File: config.mk
export PLATFORM = ihp-sg13g2
export DESIGN_NAME = dmem_arbiter
export DESIGN_NICKNAME = d
export VERILOG_FILES = /design/src/rtl/dmem_arbiter.sv
export SDC_FILE = /design/constraint.sdc
export NUM_CORES = 1
export LEC_CHECK = 0
export ABC_AREA = 1
export BUFFER_PORTS_ARGS = -buffer_cell sg13g2_buf_2
export CAP_MARGIN = 15
export CORE_ASPECT_RATIO = 0.75
export CORE_UTILIZATION = 30
export DETAILED_ROUTE_END_ITERATION = 12
export PLACE_DENSITY = 0.81
export SLEW_MARGIN = 10
export SYNTH_ARGS = -nofsm -noshare
export SYNTH_HDL_FRONTEND = slang
export SYNTH_SLANG_ARGS = --single-unit
File: constraint.sdc
create_clock -name clk -period 1.5 [get_ports clk]
set_input_delay 0.075 -clock clk [delete_from_list [all_inputs] [get_ports clk]]
set_output_delay 0.075 -clock clk [all_outputs]
set_load 0.1 [all_outputs]
File: src/rtl/dmem_arbiter.sv
// ---------------------------------------------------------------------------
// dmem_arbiter
//
// Shares the single-port data memory (synchronous read, one-cycle latency)
// between the processor load/store path (CPU port) and the debug/loader
// port (DBG port). The CPU has priority. The CPU is stalled on any cycle
// where it requests but is not granted.
//
// Optional feature macro: DMEM_ARB_STARVE_EN
//   defined   : a DBG request denied STARVE_MAX cycles in a row is forced a
//               grant over the CPU on the next cycle.
//   undefined : strict CPU priority. No starvation counter is built.
//
// Parameters
//   ADDR_W      word address width
//   DATA_W      data width
//   STARVE_MAX  consecutive denied DBG cycles before a forced grant (1..15)
//
// Ports
//   clk                       clock, rising edge
//   rst                       synchronous reset, active low (0 = reset)
//   cpu_req/we/addr/wdata     CPU request, held until cpu_gnt
//   cpu_gnt                   combinational grant for this cycle
//   cpu_stall                 cpu_req & ~cpu_gnt
//   cpu_rvalid/rdata          load return, one cycle after a load grant
//   dbg_*                     same as the CPU port, without a stall output
//   mem_en/we/addr/wdata      memory strobe and muxed request, 0 when idle
//   mem_rdata                 memory read data, valid the cycle after a read
// ---------------------------------------------------------------------------
module dmem_arbiter #(
  parameter int ADDR_W     = 10,
  parameter int DATA_W     = 32,
  parameter int STARVE_MAX = 4
) (
  input  logic              clk,
  input  logic              rst,

  input  logic              cpu_req,
  input  logic              cpu_we,
  input  logic [ADDR_W-1:0] cpu_addr,
  input  logic [DATA_W-1:0] cpu_wdata,
  output logic              cpu_gnt,
  output logic              cpu_stall,
  output logic              cpu_rvalid,
  output logic [DATA_W-1:0] cpu_rdata,

  input  logic              dbg_req,
  input  logic              dbg_we,
  input  logic [ADDR_W-1:0] dbg_addr,
  input  logic [DATA_W-1:0] dbg_wdata,
  output logic              dbg_gnt,
  output logic              dbg_rvalid,
  output logic [DATA_W-1:0] dbg_rdata,

  output logic              mem_en,
  output logic              mem_we,
  output logic [ADDR_W-1:0] mem_addr,
  output logic [DATA_W-1:0] mem_wdata,
  input  logic [DATA_W-1:0] mem_rdata
);

  // The starvation counter is 4 bits wide, so the limit must fit in 1..15.
  if ((STARVE_MAX < 1) || (STARVE_MAX > 15)) begin : g_bad_starve_max
    $error("dmem_arbiter: STARVE_MAX must be in the range 1..15");
  end

  // Owner of the load whose data the memory returns this cycle.
  typedef enum logic [1:0] {
    RD_NONE = 2'd0,
    RD_CPU  = 2'd1,
    RD_DBG  = 2'd2
  } rd_state_e;

  rd_state_e rd_state_q, rd_state_d;

  // Set when DBG has waited long enough to take the memory from the CPU.
  logic force_dbg;

`ifdef DMEM_ARB_STARVE_EN
  localparam logic [3:0] STARVE_LIMIT = 4'(STARVE_MAX);

  logic [3:0] starve_cnt_q, starve_cnt_d;

  assign force_dbg = dbg_req && (starve_cnt_q == STARVE_LIMIT);

  // Counts consecutive denied DBG cycles. A grant or a dropped request
  // restarts the count, and it saturates at the limit.
  always_comb begin
    starve_cnt_d = starve_cnt_q;
    if (!dbg_req || dbg_gnt) begin
      starve_cnt_d = 4'd0;
    end else if (starve_cnt_q < STARVE_LIMIT) begin
      starve_cnt_d = starve_cnt_q + 4'd1;
    end
  end

  always_ff @(posedge clk) begin
    if (!rst) begin
      starve_cnt_q <= 4'd0;
    end else begin
      starve_cnt_q <= starve_cnt_d;
    end
  end
`else
  assign force_dbg = 1'b0;
`endif

  // Grants are gated by reset so that no memory access can start while the
  // block is being reset.
  always_comb begin
    cpu_gnt = 1'b0;
    dbg_gnt = 1'b0;
    if (rst) begin
      if (force_dbg) begin
        dbg_gnt = 1'b1;
      end else if (cpu_req) begin
        cpu_gnt = 1'b1;
      end else if (dbg_req) begin
        dbg_gnt = 1'b1;
      end
    end
  end

  assign cpu_stall = cpu_req & ~cpu_gnt;

  // The memory request is driven only by the winner. Otherwise it is all
  // zero, so the memory never sees stale addresses or data.
  always_comb begin
    mem_en    = 1'b0;
    mem_we    = 1'b0;
    mem_addr  = '0;
    mem_wdata = '0;
    if (cpu_gnt) begin
      mem_en    = 1'b1;
      mem_we    = cpu_we;
      mem_addr  = cpu_addr;
      mem_wdata = cpu_wdata;
    end else if (dbg_gnt) begin
      mem_en    = 1'b1;
      mem_we    = dbg_we;
      mem_addr  = dbg_addr;
      mem_wdata = dbg_wdata;
    end
  end

  // Read-return FSM, state register.
  always_ff @(posedge clk) begin
    if (!rst) begin
      rd_state_q <= RD_NONE;
    end else begin
      rd_state_q <= rd_state_d;
    end
  end

  // Read-return FSM, next state. Ownership lasts exactly one cycle. Every
  // cycle the state is rebuilt from this cycle's grant alone.
  always_comb begin
    rd_state_d = RD_NONE;
    if (cpu_gnt && !cpu_we) begin
      rd_state_d = RD_CPU;
    end else if (dbg_gnt && !dbg_we) begin
      rd_state_d = RD_DBG;
    end
  end

  // Read-return FSM, outputs. Return data is also gated by rst. This keeps a
  // load granted just before reset from surfacing while reset is held.
  always_comb begin
    cpu_rvalid = 1'b0;
    cpu_rdata  = '0;
    dbg_rvalid = 1'b0;
    dbg_rdata  = '0;
    if (rst) begin
      case (rd_state_q)
        RD_CPU: begin
          cpu_rvalid = 1'b1;
          cpu_rdata  = mem_rdata;
        end
        RD_DBG: begin
          dbg_rvalid = 1'b1;
          dbg_rdata  = mem_rdata;
        end
        default: begin
          cpu_rvalid = 1'b0;
          dbg_rvalid = 1'b0;
        end
      endcase
    end
  end

endmodule

==> results of run 1 <==
## metrics by stage
step,std cells,setup TNS [ns]
after global routing,504,0
after CTS,504,0
final,504,0
after detailed placement,501,0
after global placement,501,0
after floorplan,259,-0.733
## cells by family after synthesis
kind of cell	after synthesis	share of synthesized area [%]
DFF	2	4.60
and+or+nand+nor	204	71.3
other	1	0.341
buffers and inverters	51	23.8
## placed cells by master, fill, tap and decap left out
master and instances:
buf_2 234, nand2_1 133, nor2_1 36, nor2_2 32
inv_1 32, buf_1 23, inv_2 3, buf_4 3
dfrbpq_1 2, tiehi 2, inv_4 1, nand2_2 1
nor2b_2 1, nor3_1 1
## power by group
part | total (mW) | internal (mW) | switching (mW)
sequential | 0.0749 | 0.0743 | 0.000611
clock | 0.0926 | 0.0723 | 0.0202
combinational | 0.604 | 0.159 | 0.445
total | 0.772 | 0.306 | 0.466
## per-layer routing
metal,vias up,wire length [um]
Metal4,0,49
Metal2,892,5710
Metal1,1217,-
Metal3,17,5420
Metal5,-,0
## cell type report
cell class | count | area (um2)
Fill cell | 401 | 2340
Timing Repair Buffer | 257 | 2290
Multi-Input combinational cell | 204 | 1610
Inverter | 36 | 207
Sequential cell | 2 | 98.0
Clock buffer | 3 | 43.5
Tie cell | 2 | 14.5
## path summary, 6_finish.rpt
check	end	slack, ns	cells past startpoint
hold / removal	rd_state_q[0]	0.05	2
setup / recovery	cpu_rdata[26]	0.32	7
==> impl_metrics.toml, run 1 <==
[power]
leakage_nw = 174
peakVddDrop_mv = 2.06
p_total_mw = 0.772
power_density_nw_per_um2 = 181

[logic_synthesis]
yosys_warnings = 1
synth_cell_types = 13
yosys-top-cells-area = "nand2_1, nor2_1, buf_8"
synth_top_area_share_pct = 45.4
avgSynthCellArea_um2 = 8.25
netlist_instances = 258
synthFlopType = "dfrbpq_1"
ys_top_cells_by_count = "nand2_1, nor2_1, inv_1"
yosysMostFrequentCell = "nand2_1"
syn_area_um2 = 2130
ys_seq_elements = 2
synth_top_area_cell = "nand2_1"
yosysSeqAreaShare_pct = 4.60

[timing]
drv_fanout = 0
finalMaxSlewViolations = 0
min_period_ns = 1.18
hold_ws_ns = 0.0537
fmax_mhz = 844
fin_ws_ns = 0.316
finalSetupViolations = 0
period_share_pct = 78.9
hold_viol = 0
rsz0062_at_grt = "false"
worst_pin_slew_ns = 0.231
maxSlewHeadroom_pct = 90.8

[routing]
initialDrtViolationCount = 112
vias = 2126
post_drt_wl_per_cell_um = 22.2
ant_nets = 0
drtPass1Iterations = 4
drt_wl_total_mm = 11.2
viasPerCell = 4.22
drc = 0

[clock_tree]
cts_tree = "built"
cts_root_buf = "buf_4"
clkTransAtPathRegs_ns = 0.02
cts_setup_buffers = 0
cts_hold_buffers = 0
numCtsBuffers = 3
cts_max_level = 1
clk_path_buf_depth = 2
cts-resized-gates = 0
cts.sinks = 2

[worst_setup_path]
worstSetupPathType = "register to primary output"
crit_top_cell = "buf_1"
worst-path-max-fanout = 7
worstSetupStartpoint = "rd_state_q[0]"
path_cells = "nand2_1 -> nor2_2 -> inv_2 -> buf_1 -> buf_1 -> nor2_1 -> buf_2"
max_stage_delay_ns = 0.23
cpLargestDelayFamily = "buffers and inverters"
required_ns = 1.42
cpMaxStageDelayCell = "buf_2"
start_kind = "register"
crit_arrival_ns = 1.11
end_kind = "primary output"
cp_num_buf_inv = 4

[placement]
hpwl_mm = 10.3
io_buffers = 234
place_congestion = 0.617
pre_cts_slack_ns = 0.364
dpl_cell_area_um2 = 4220

[floorplan]
dieWidth_um = 132
dieArea_um2 = 14300
coreArea_um2 = 6600
floorplan.initialDensity_pct = 32.3
n_tap_cell = 0
pin_count = 235
chipHeight_um = 108
num_rows = 18

[global_route]
grt.metal3_usage_pct = 17.4
grt_pass1_vias = 2202
antenna_found_initial = 0
grt_pass1_wl_mm = 15.9
busiest_layer = "Metal2"
grt_max_degree = 9
grtUsagemetal4_pct = 0
grt_use_metal2_pct = 24.7
gr-total-overflow = 0
grt_usage_pct = 10.2

[final_layout]
layout-area-overhead-vs-synth_pct = 100
largestRegisters = "rd_state_q: 2 flops"
final_cell_area_um2 = 4260
final_nets = 628
diodes = 0
largest_register_ffs = 2
final_util_pct = 64.6
drive_gt1_share_pct = 54.6
top_register = "rd_state_q"

[outcome]
status = "completed"

[flow_run]
maxCapViolations = 0

[min_path]
min_from = "cpu_we"
hold_class = "primary input to register"
(Power assumes the default switching activity.)
==> run 2: changes to the inputs <==
clock period = 1.2 ns   (was 1.5 ns; I/O delays follow)
==> run 2 against run 1 <==
Via count up 3.6%. Setup slack worse by 0.23 ns. Cell count unchanged. Total power up 37%. Global-route usage up 0.76 points. Critical path depth down 1. Die area unchanged. Sequential share of layout area down 0.42 points. Non-clock buffer count unchanged. Combinational power up 41%. Critical endpoint is now cpu_rdata[13]. Utilization up 15 points. Final area up 23%.
==> impl_metrics.toml, run 2 (synthesis gave the netlist of run 1 again) <==
[outcome]
status = "completed"

[floorplan]
floorplan.initialDensity_pct = 32.3
pin_count = 235
dieArea_um2 = 14300
num_rows = 18
chipHeight_um = 108
coreArea_um2 = 6600
dieWidth_um = 132
n_tap_cell = 0

[global_route]
grt.metal3_usage_pct = 17.3
grt_max_degree = 9
grtUsagemetal4_pct = 0
grt_pass1_vias = 2172
grt_pass1_wl_mm = 16.8
busiest_layer = "Metal2"
grt_use_metal2_pct = 28.4
gr-total-overflow = 0
antenna_found_initial = 0
grt_usage_pct = 11.0

[routing]
vias = 2203
ant_nets = 0
viasPerCell = 4.37
post_drt_wl_per_cell_um = 23.9
drt_wl_total_mm = 12.0
initialDrtViolationCount = 113
drc = 0
drtPass1Iterations = 4

[worst_setup_path]
worst-path-max-fanout = 8
worstSetupStartpoint = "rd_state_q[0]"
worstSetupPathType = "register to primary output"
end_kind = "primary output"
start_kind = "register"
crit_arrival_ns = 1.05
required_ns = 1.14

[flow_run]
maxCapViolations = 0

[placement]
place_congestion = 0.674
place_inst = 501
hpwl_mm = 11.1
io_buffers = 234
dpl_cell_area_um2 = 5170
pre_cts_slack_ns = 0.177

[clock_tree]
cts.sinks = 2
numCtsBuffers = 3
cts_root_buf = "buf_4"
cts_tree = "built"
clk_path_buf_depth = 2
cts_max_level = 1
clkTransAtPathRegs_ns = 0.02

[final_layout]
top_register = "rd_state_q"
final_common_cell = "buf_2"
final_nets = 628
multi_input_area_um2 = 1720
largestRegisters = "rd_state_q: 2 flops"
final_cell_area_um2 = 5220
fillers = 304
layout-area-overhead-vs-synth_pct = 145
regArea_um2 = 98.0
drive_gt1_share_pct = 61.3
largest_register_ffs = 2
diodes = 0
layout_common_cells = "buf_2, nand2_1, nor2_2"
fin_cells = 504

[timing]
maxSlewHeadroom_pct = 90.1
min_period_ns = 1.11
finalMaxSlewViolations = 0
fin_ws_ns = 0.0906
drv_fanout = 0
fmax_mhz = 901
worst_pin_slew_ns = 0.248
rsz0062_at_grt = "false"
finalSetupViolations = 0
hold_ws_ns = 0.0460
period_share_pct = 92.5
hold_viol = 0

[power]
peakVddDrop_mv = 7.48
leakage_nw = 157
power_density_nw_per_um2 = 203

[min_path]
min_from = "dbg_we"
hold_class = "primary input to register"
==> run 2: changes by cell type in the layout (fill, tap and decap cells not counted) <==
| cell | before | now |
|---|---|---|
| nor2_1 | 36 | 6 |
| nor2_2 | 32 | 62 |
| buf_16 | 0 | 22 |
| buf_2 | 234 | 212 |
| buf_1 | 23 | 19 |
| buf_8 | 0 | 3 |
| buf_4 | 3 | 4 |
==> run 2: layer usage <==
layer | routed length (um) | share of wire (%)
Metal2 | 6300 | 52
Metal3 | 5480 | 46
Metal4 | 236 | 2.0
Metal5 | 0 | 0
==> run 2: where the power goes <==
group | total [mW] | switching [mW] | internal [mW]
logic | 0.851 | 0.579 | 0.271
clock network | 0.114 | 0.0239 | 0.0903
registers | 0.0937 | 0.000796 | 0.0929
==> run 2: cell type report <==
cell class	count	share of cell area, %
clock buffers	3	0.834
inverters	36	3.96
multi-input cells	204	32.9
flip-flops and latches	2	1.88
tie cells	2	0.278
repair buffers	257	60.2
==> run 2: critical path: stages (launching register included) <==
cell	delay, ns
dfrbpq_1	0.19
nand2_1	0.07
nor2_2	0.07
inv_2	0.07
buf_1	0.20
nor2_2	0.08
buf_2	0.23
==> run 2: timing repair <==
action,CTS,global route
resized for setup,0,1
setup buffers,0,0
hold buffers,0,0
endpoints found under the setup margin,0,1
==> run 2: path summary, 6_finish.rpt <==
check / endpoint / slack, ns / cells after the start
max: cpu_rdata[13] / 0.09 / 6
min: rd_state_q[1] / 0.05 / 2
==> run 2: per-stage QoR <==
stage	utilization (%)	power (mW)	setup TNS [ns]
2_1_floorplan	-	0.637	-2.95
3_3_place_gp	78.4	0.931	0
3_5_place_dp	78.4	0.943	0
4_1_cts	79.1	1.06	0
5_1_grt	79.2	1.10	0
6_report	79.2	1.06	0
==> run 3: changes to the inputs <==
CORE_MARGIN = 20   (was not set)
CORE_UTILIZATION = 31   (was 30)
PLACE_DENSITY = 0.84   (was 0.81)
==> run 3 against run 2 <==
Final area shrank 15%. Critical path depth grew 1. First-iteration DRC count shrank 42%. Combinational power shrank 9.4%. Routed wire length shrank 2.0%. Via count grew 0.68%. Total power shrank 7.4%. Setup slack gained 0.019 ns. Global-route usage shrank 1.3 points. Cell count grew 0.60%. Fmax grew 1.7%. Critical endpoint unchanged. Highest routed layer is now Metal5.
==> impl_metrics.toml, run 3 (synthesis gave the netlist of run 1 again) <==
[placement]
place_inst = 504
place_congestion = 0.645
hpwl_mm = 10.9
io_buffers = 234
dpl_cell_area_um2 = 4380

[clock_tree]
cts_max_level = 1
cts_setup_buffers = 0
numCtsBuffers = 3
cts_hold_buffers = 0
clk_path_buf_depth = 2
clkTransAtPathRegs_ns = 0.02
cts_tree = "built"
cts-resized-gates = 0
cts_root_buf = "buf_4"
cts.sinks = 2

[final_layout]
multi_input_area_um2 = 1720
fillers = 365
diodes = 0
layout_common_cells = "buf_2, nand2_1, nor2_2"
largest_register_ffs = 2
final_nets = 631
final_common_cell = "buf_2"
top_register = "rd_state_q"
fin_cells = 507
drive_gt1_share_pct = 61.3
layout-area-overhead-vs-synth_pct = 110
largestRegisters = "rd_state_q: 2 flops"
final_cell_area_um2 = 4470
regArea_um2 = 98.0

[outcome]
status = "completed"

[global_route]
grt_max_degree = 9
antenna_found_initial = 0
gr-total-overflow = 0
grt_usage_pct = 9.75
grt_pass1_wl_mm = 15.8
grt_pass1_vias = 2090

[worst_setup_path]
crit_arrival_ns = 1.03
end_kind = "primary output"
start_kind = "register"
required_ns = 1.14
worstSetupPathType = "register to primary output"
cpMaxStageDelayCell = "dfrbpq_1"
worst-path-max-fanout = 8
path_cells = "nand2_1 -> nor2_2 -> inv_2 -> buf_1 -> buf_4 -> nor2_2 -> buf_4"
max_stage_delay_ns = 0.19

[timing]
maxSlewHeadroom_pct = 90.8
hold_ws_ns = 0.0377
period_share_pct = 90.9
min_period_ns = 1.09
worst_pin_slew_ns = 0.231
drv_fanout = 0
finalSetupViolations = 0
finalMaxSlewViolations = 0
rsz0062_at_grt = "false"
hold_viol = 0
fmax_mhz = 917

[floorplan]
num_rows = 18
coreArea_um2 = 6470
dieWidth_um = 136
dieArea_um2 = 15200
chipHeight_um = 112
pin_count = 235
floorplan.initialDensity_pct = 32.9
n_tap_cell = 0

[routing]
ant_nets = 0
drtPass1Iterations = 4
post_drt_wl_per_cell_um = 23.3
top_layer_used = "Metal5"
detailroute.wirelength.metal3_mm = 6.05
vias = 2218
wl_metal2_mm = 5.66
drt_wl_total_mm = 11.8
viasPerCell = 4.37
drc = 0
wl_metal4_um = 75
initialDrtViolationCount = 65

[power]
peakVddDrop_mv = 5.18
power_density_nw_per_um2 = 220
leakage_nw = 165

[flow_run]
maxCapViolations = 0

[min_path]
hold_class = "primary input to register"
run 3: layout make-up:
type,count,share of cell area (%)
Clock buffer,3,0.975
Inverter,36,4.63
Multi-Input combinational cell,204,38.4
Sequential cell,2,2.19
Tie cell,2,0.325
Timing Repair Buffer,260,53.4
run 3: report_power, final:
group / internal, mW / switching (mW) / total (mW)
logic: 0.207 / 0.564 / 0.771
clock network: 0.0903 / 0.0249 / 0.115
registers: 0.0929 / 0.000795 / 0.0937
total: 0.390 / 0.590 / 0.980
run 3: final timing paths:
path	from	endpoint	slack (ns)	cells past startpoint
worst max-delay path	rd_state_q[0]	cpu_rdata[13]	0.11	7
worst min-delay path	cpu_we	rd_state_q[0]	0.04	2
run 3: per-stage QoR:
| step | util, % | setup TNS, ns | worst slack, ns | power [mW] |
|---|---|---|---|---|
| after global routing | 69.1 | 0 | 0.00894 | 1.02 |
| after global placement | 67.7 | 0 | 0.248 | 0.854 |
| after floorplan | - | -2.95 | -0.204 | 0.637 |
| after detailed placement | 67.7 | 0 | 0.225 | 0.863 |
| final | 69.1 | 0 | 0.109 | 0.980 |
| after CTS | 68.4 | 0 | 0.0768 | 0.980 |
run 3: worst max-delay path: cells and delay by family, from the launching register on:
| family | cells | cell delay, ns |
|---|---|---|
| buffers and inverters | 4 | 0.49 |
| flip-flops | 1 | 0.19 |
| AND/OR/NAND/NOR | 3 | 0.21 |
run 3: metal layers:
| metal | vias to the layer above | global-route usage [%] |
|---|---|---|
| Metal1 | 1223 | - |
| Metal5 | - | 0 |
| Metal2 | 965 | 22.5 |
| Metal4 | 2 | 0 |
| Metal3 | 28 | 17.0 |
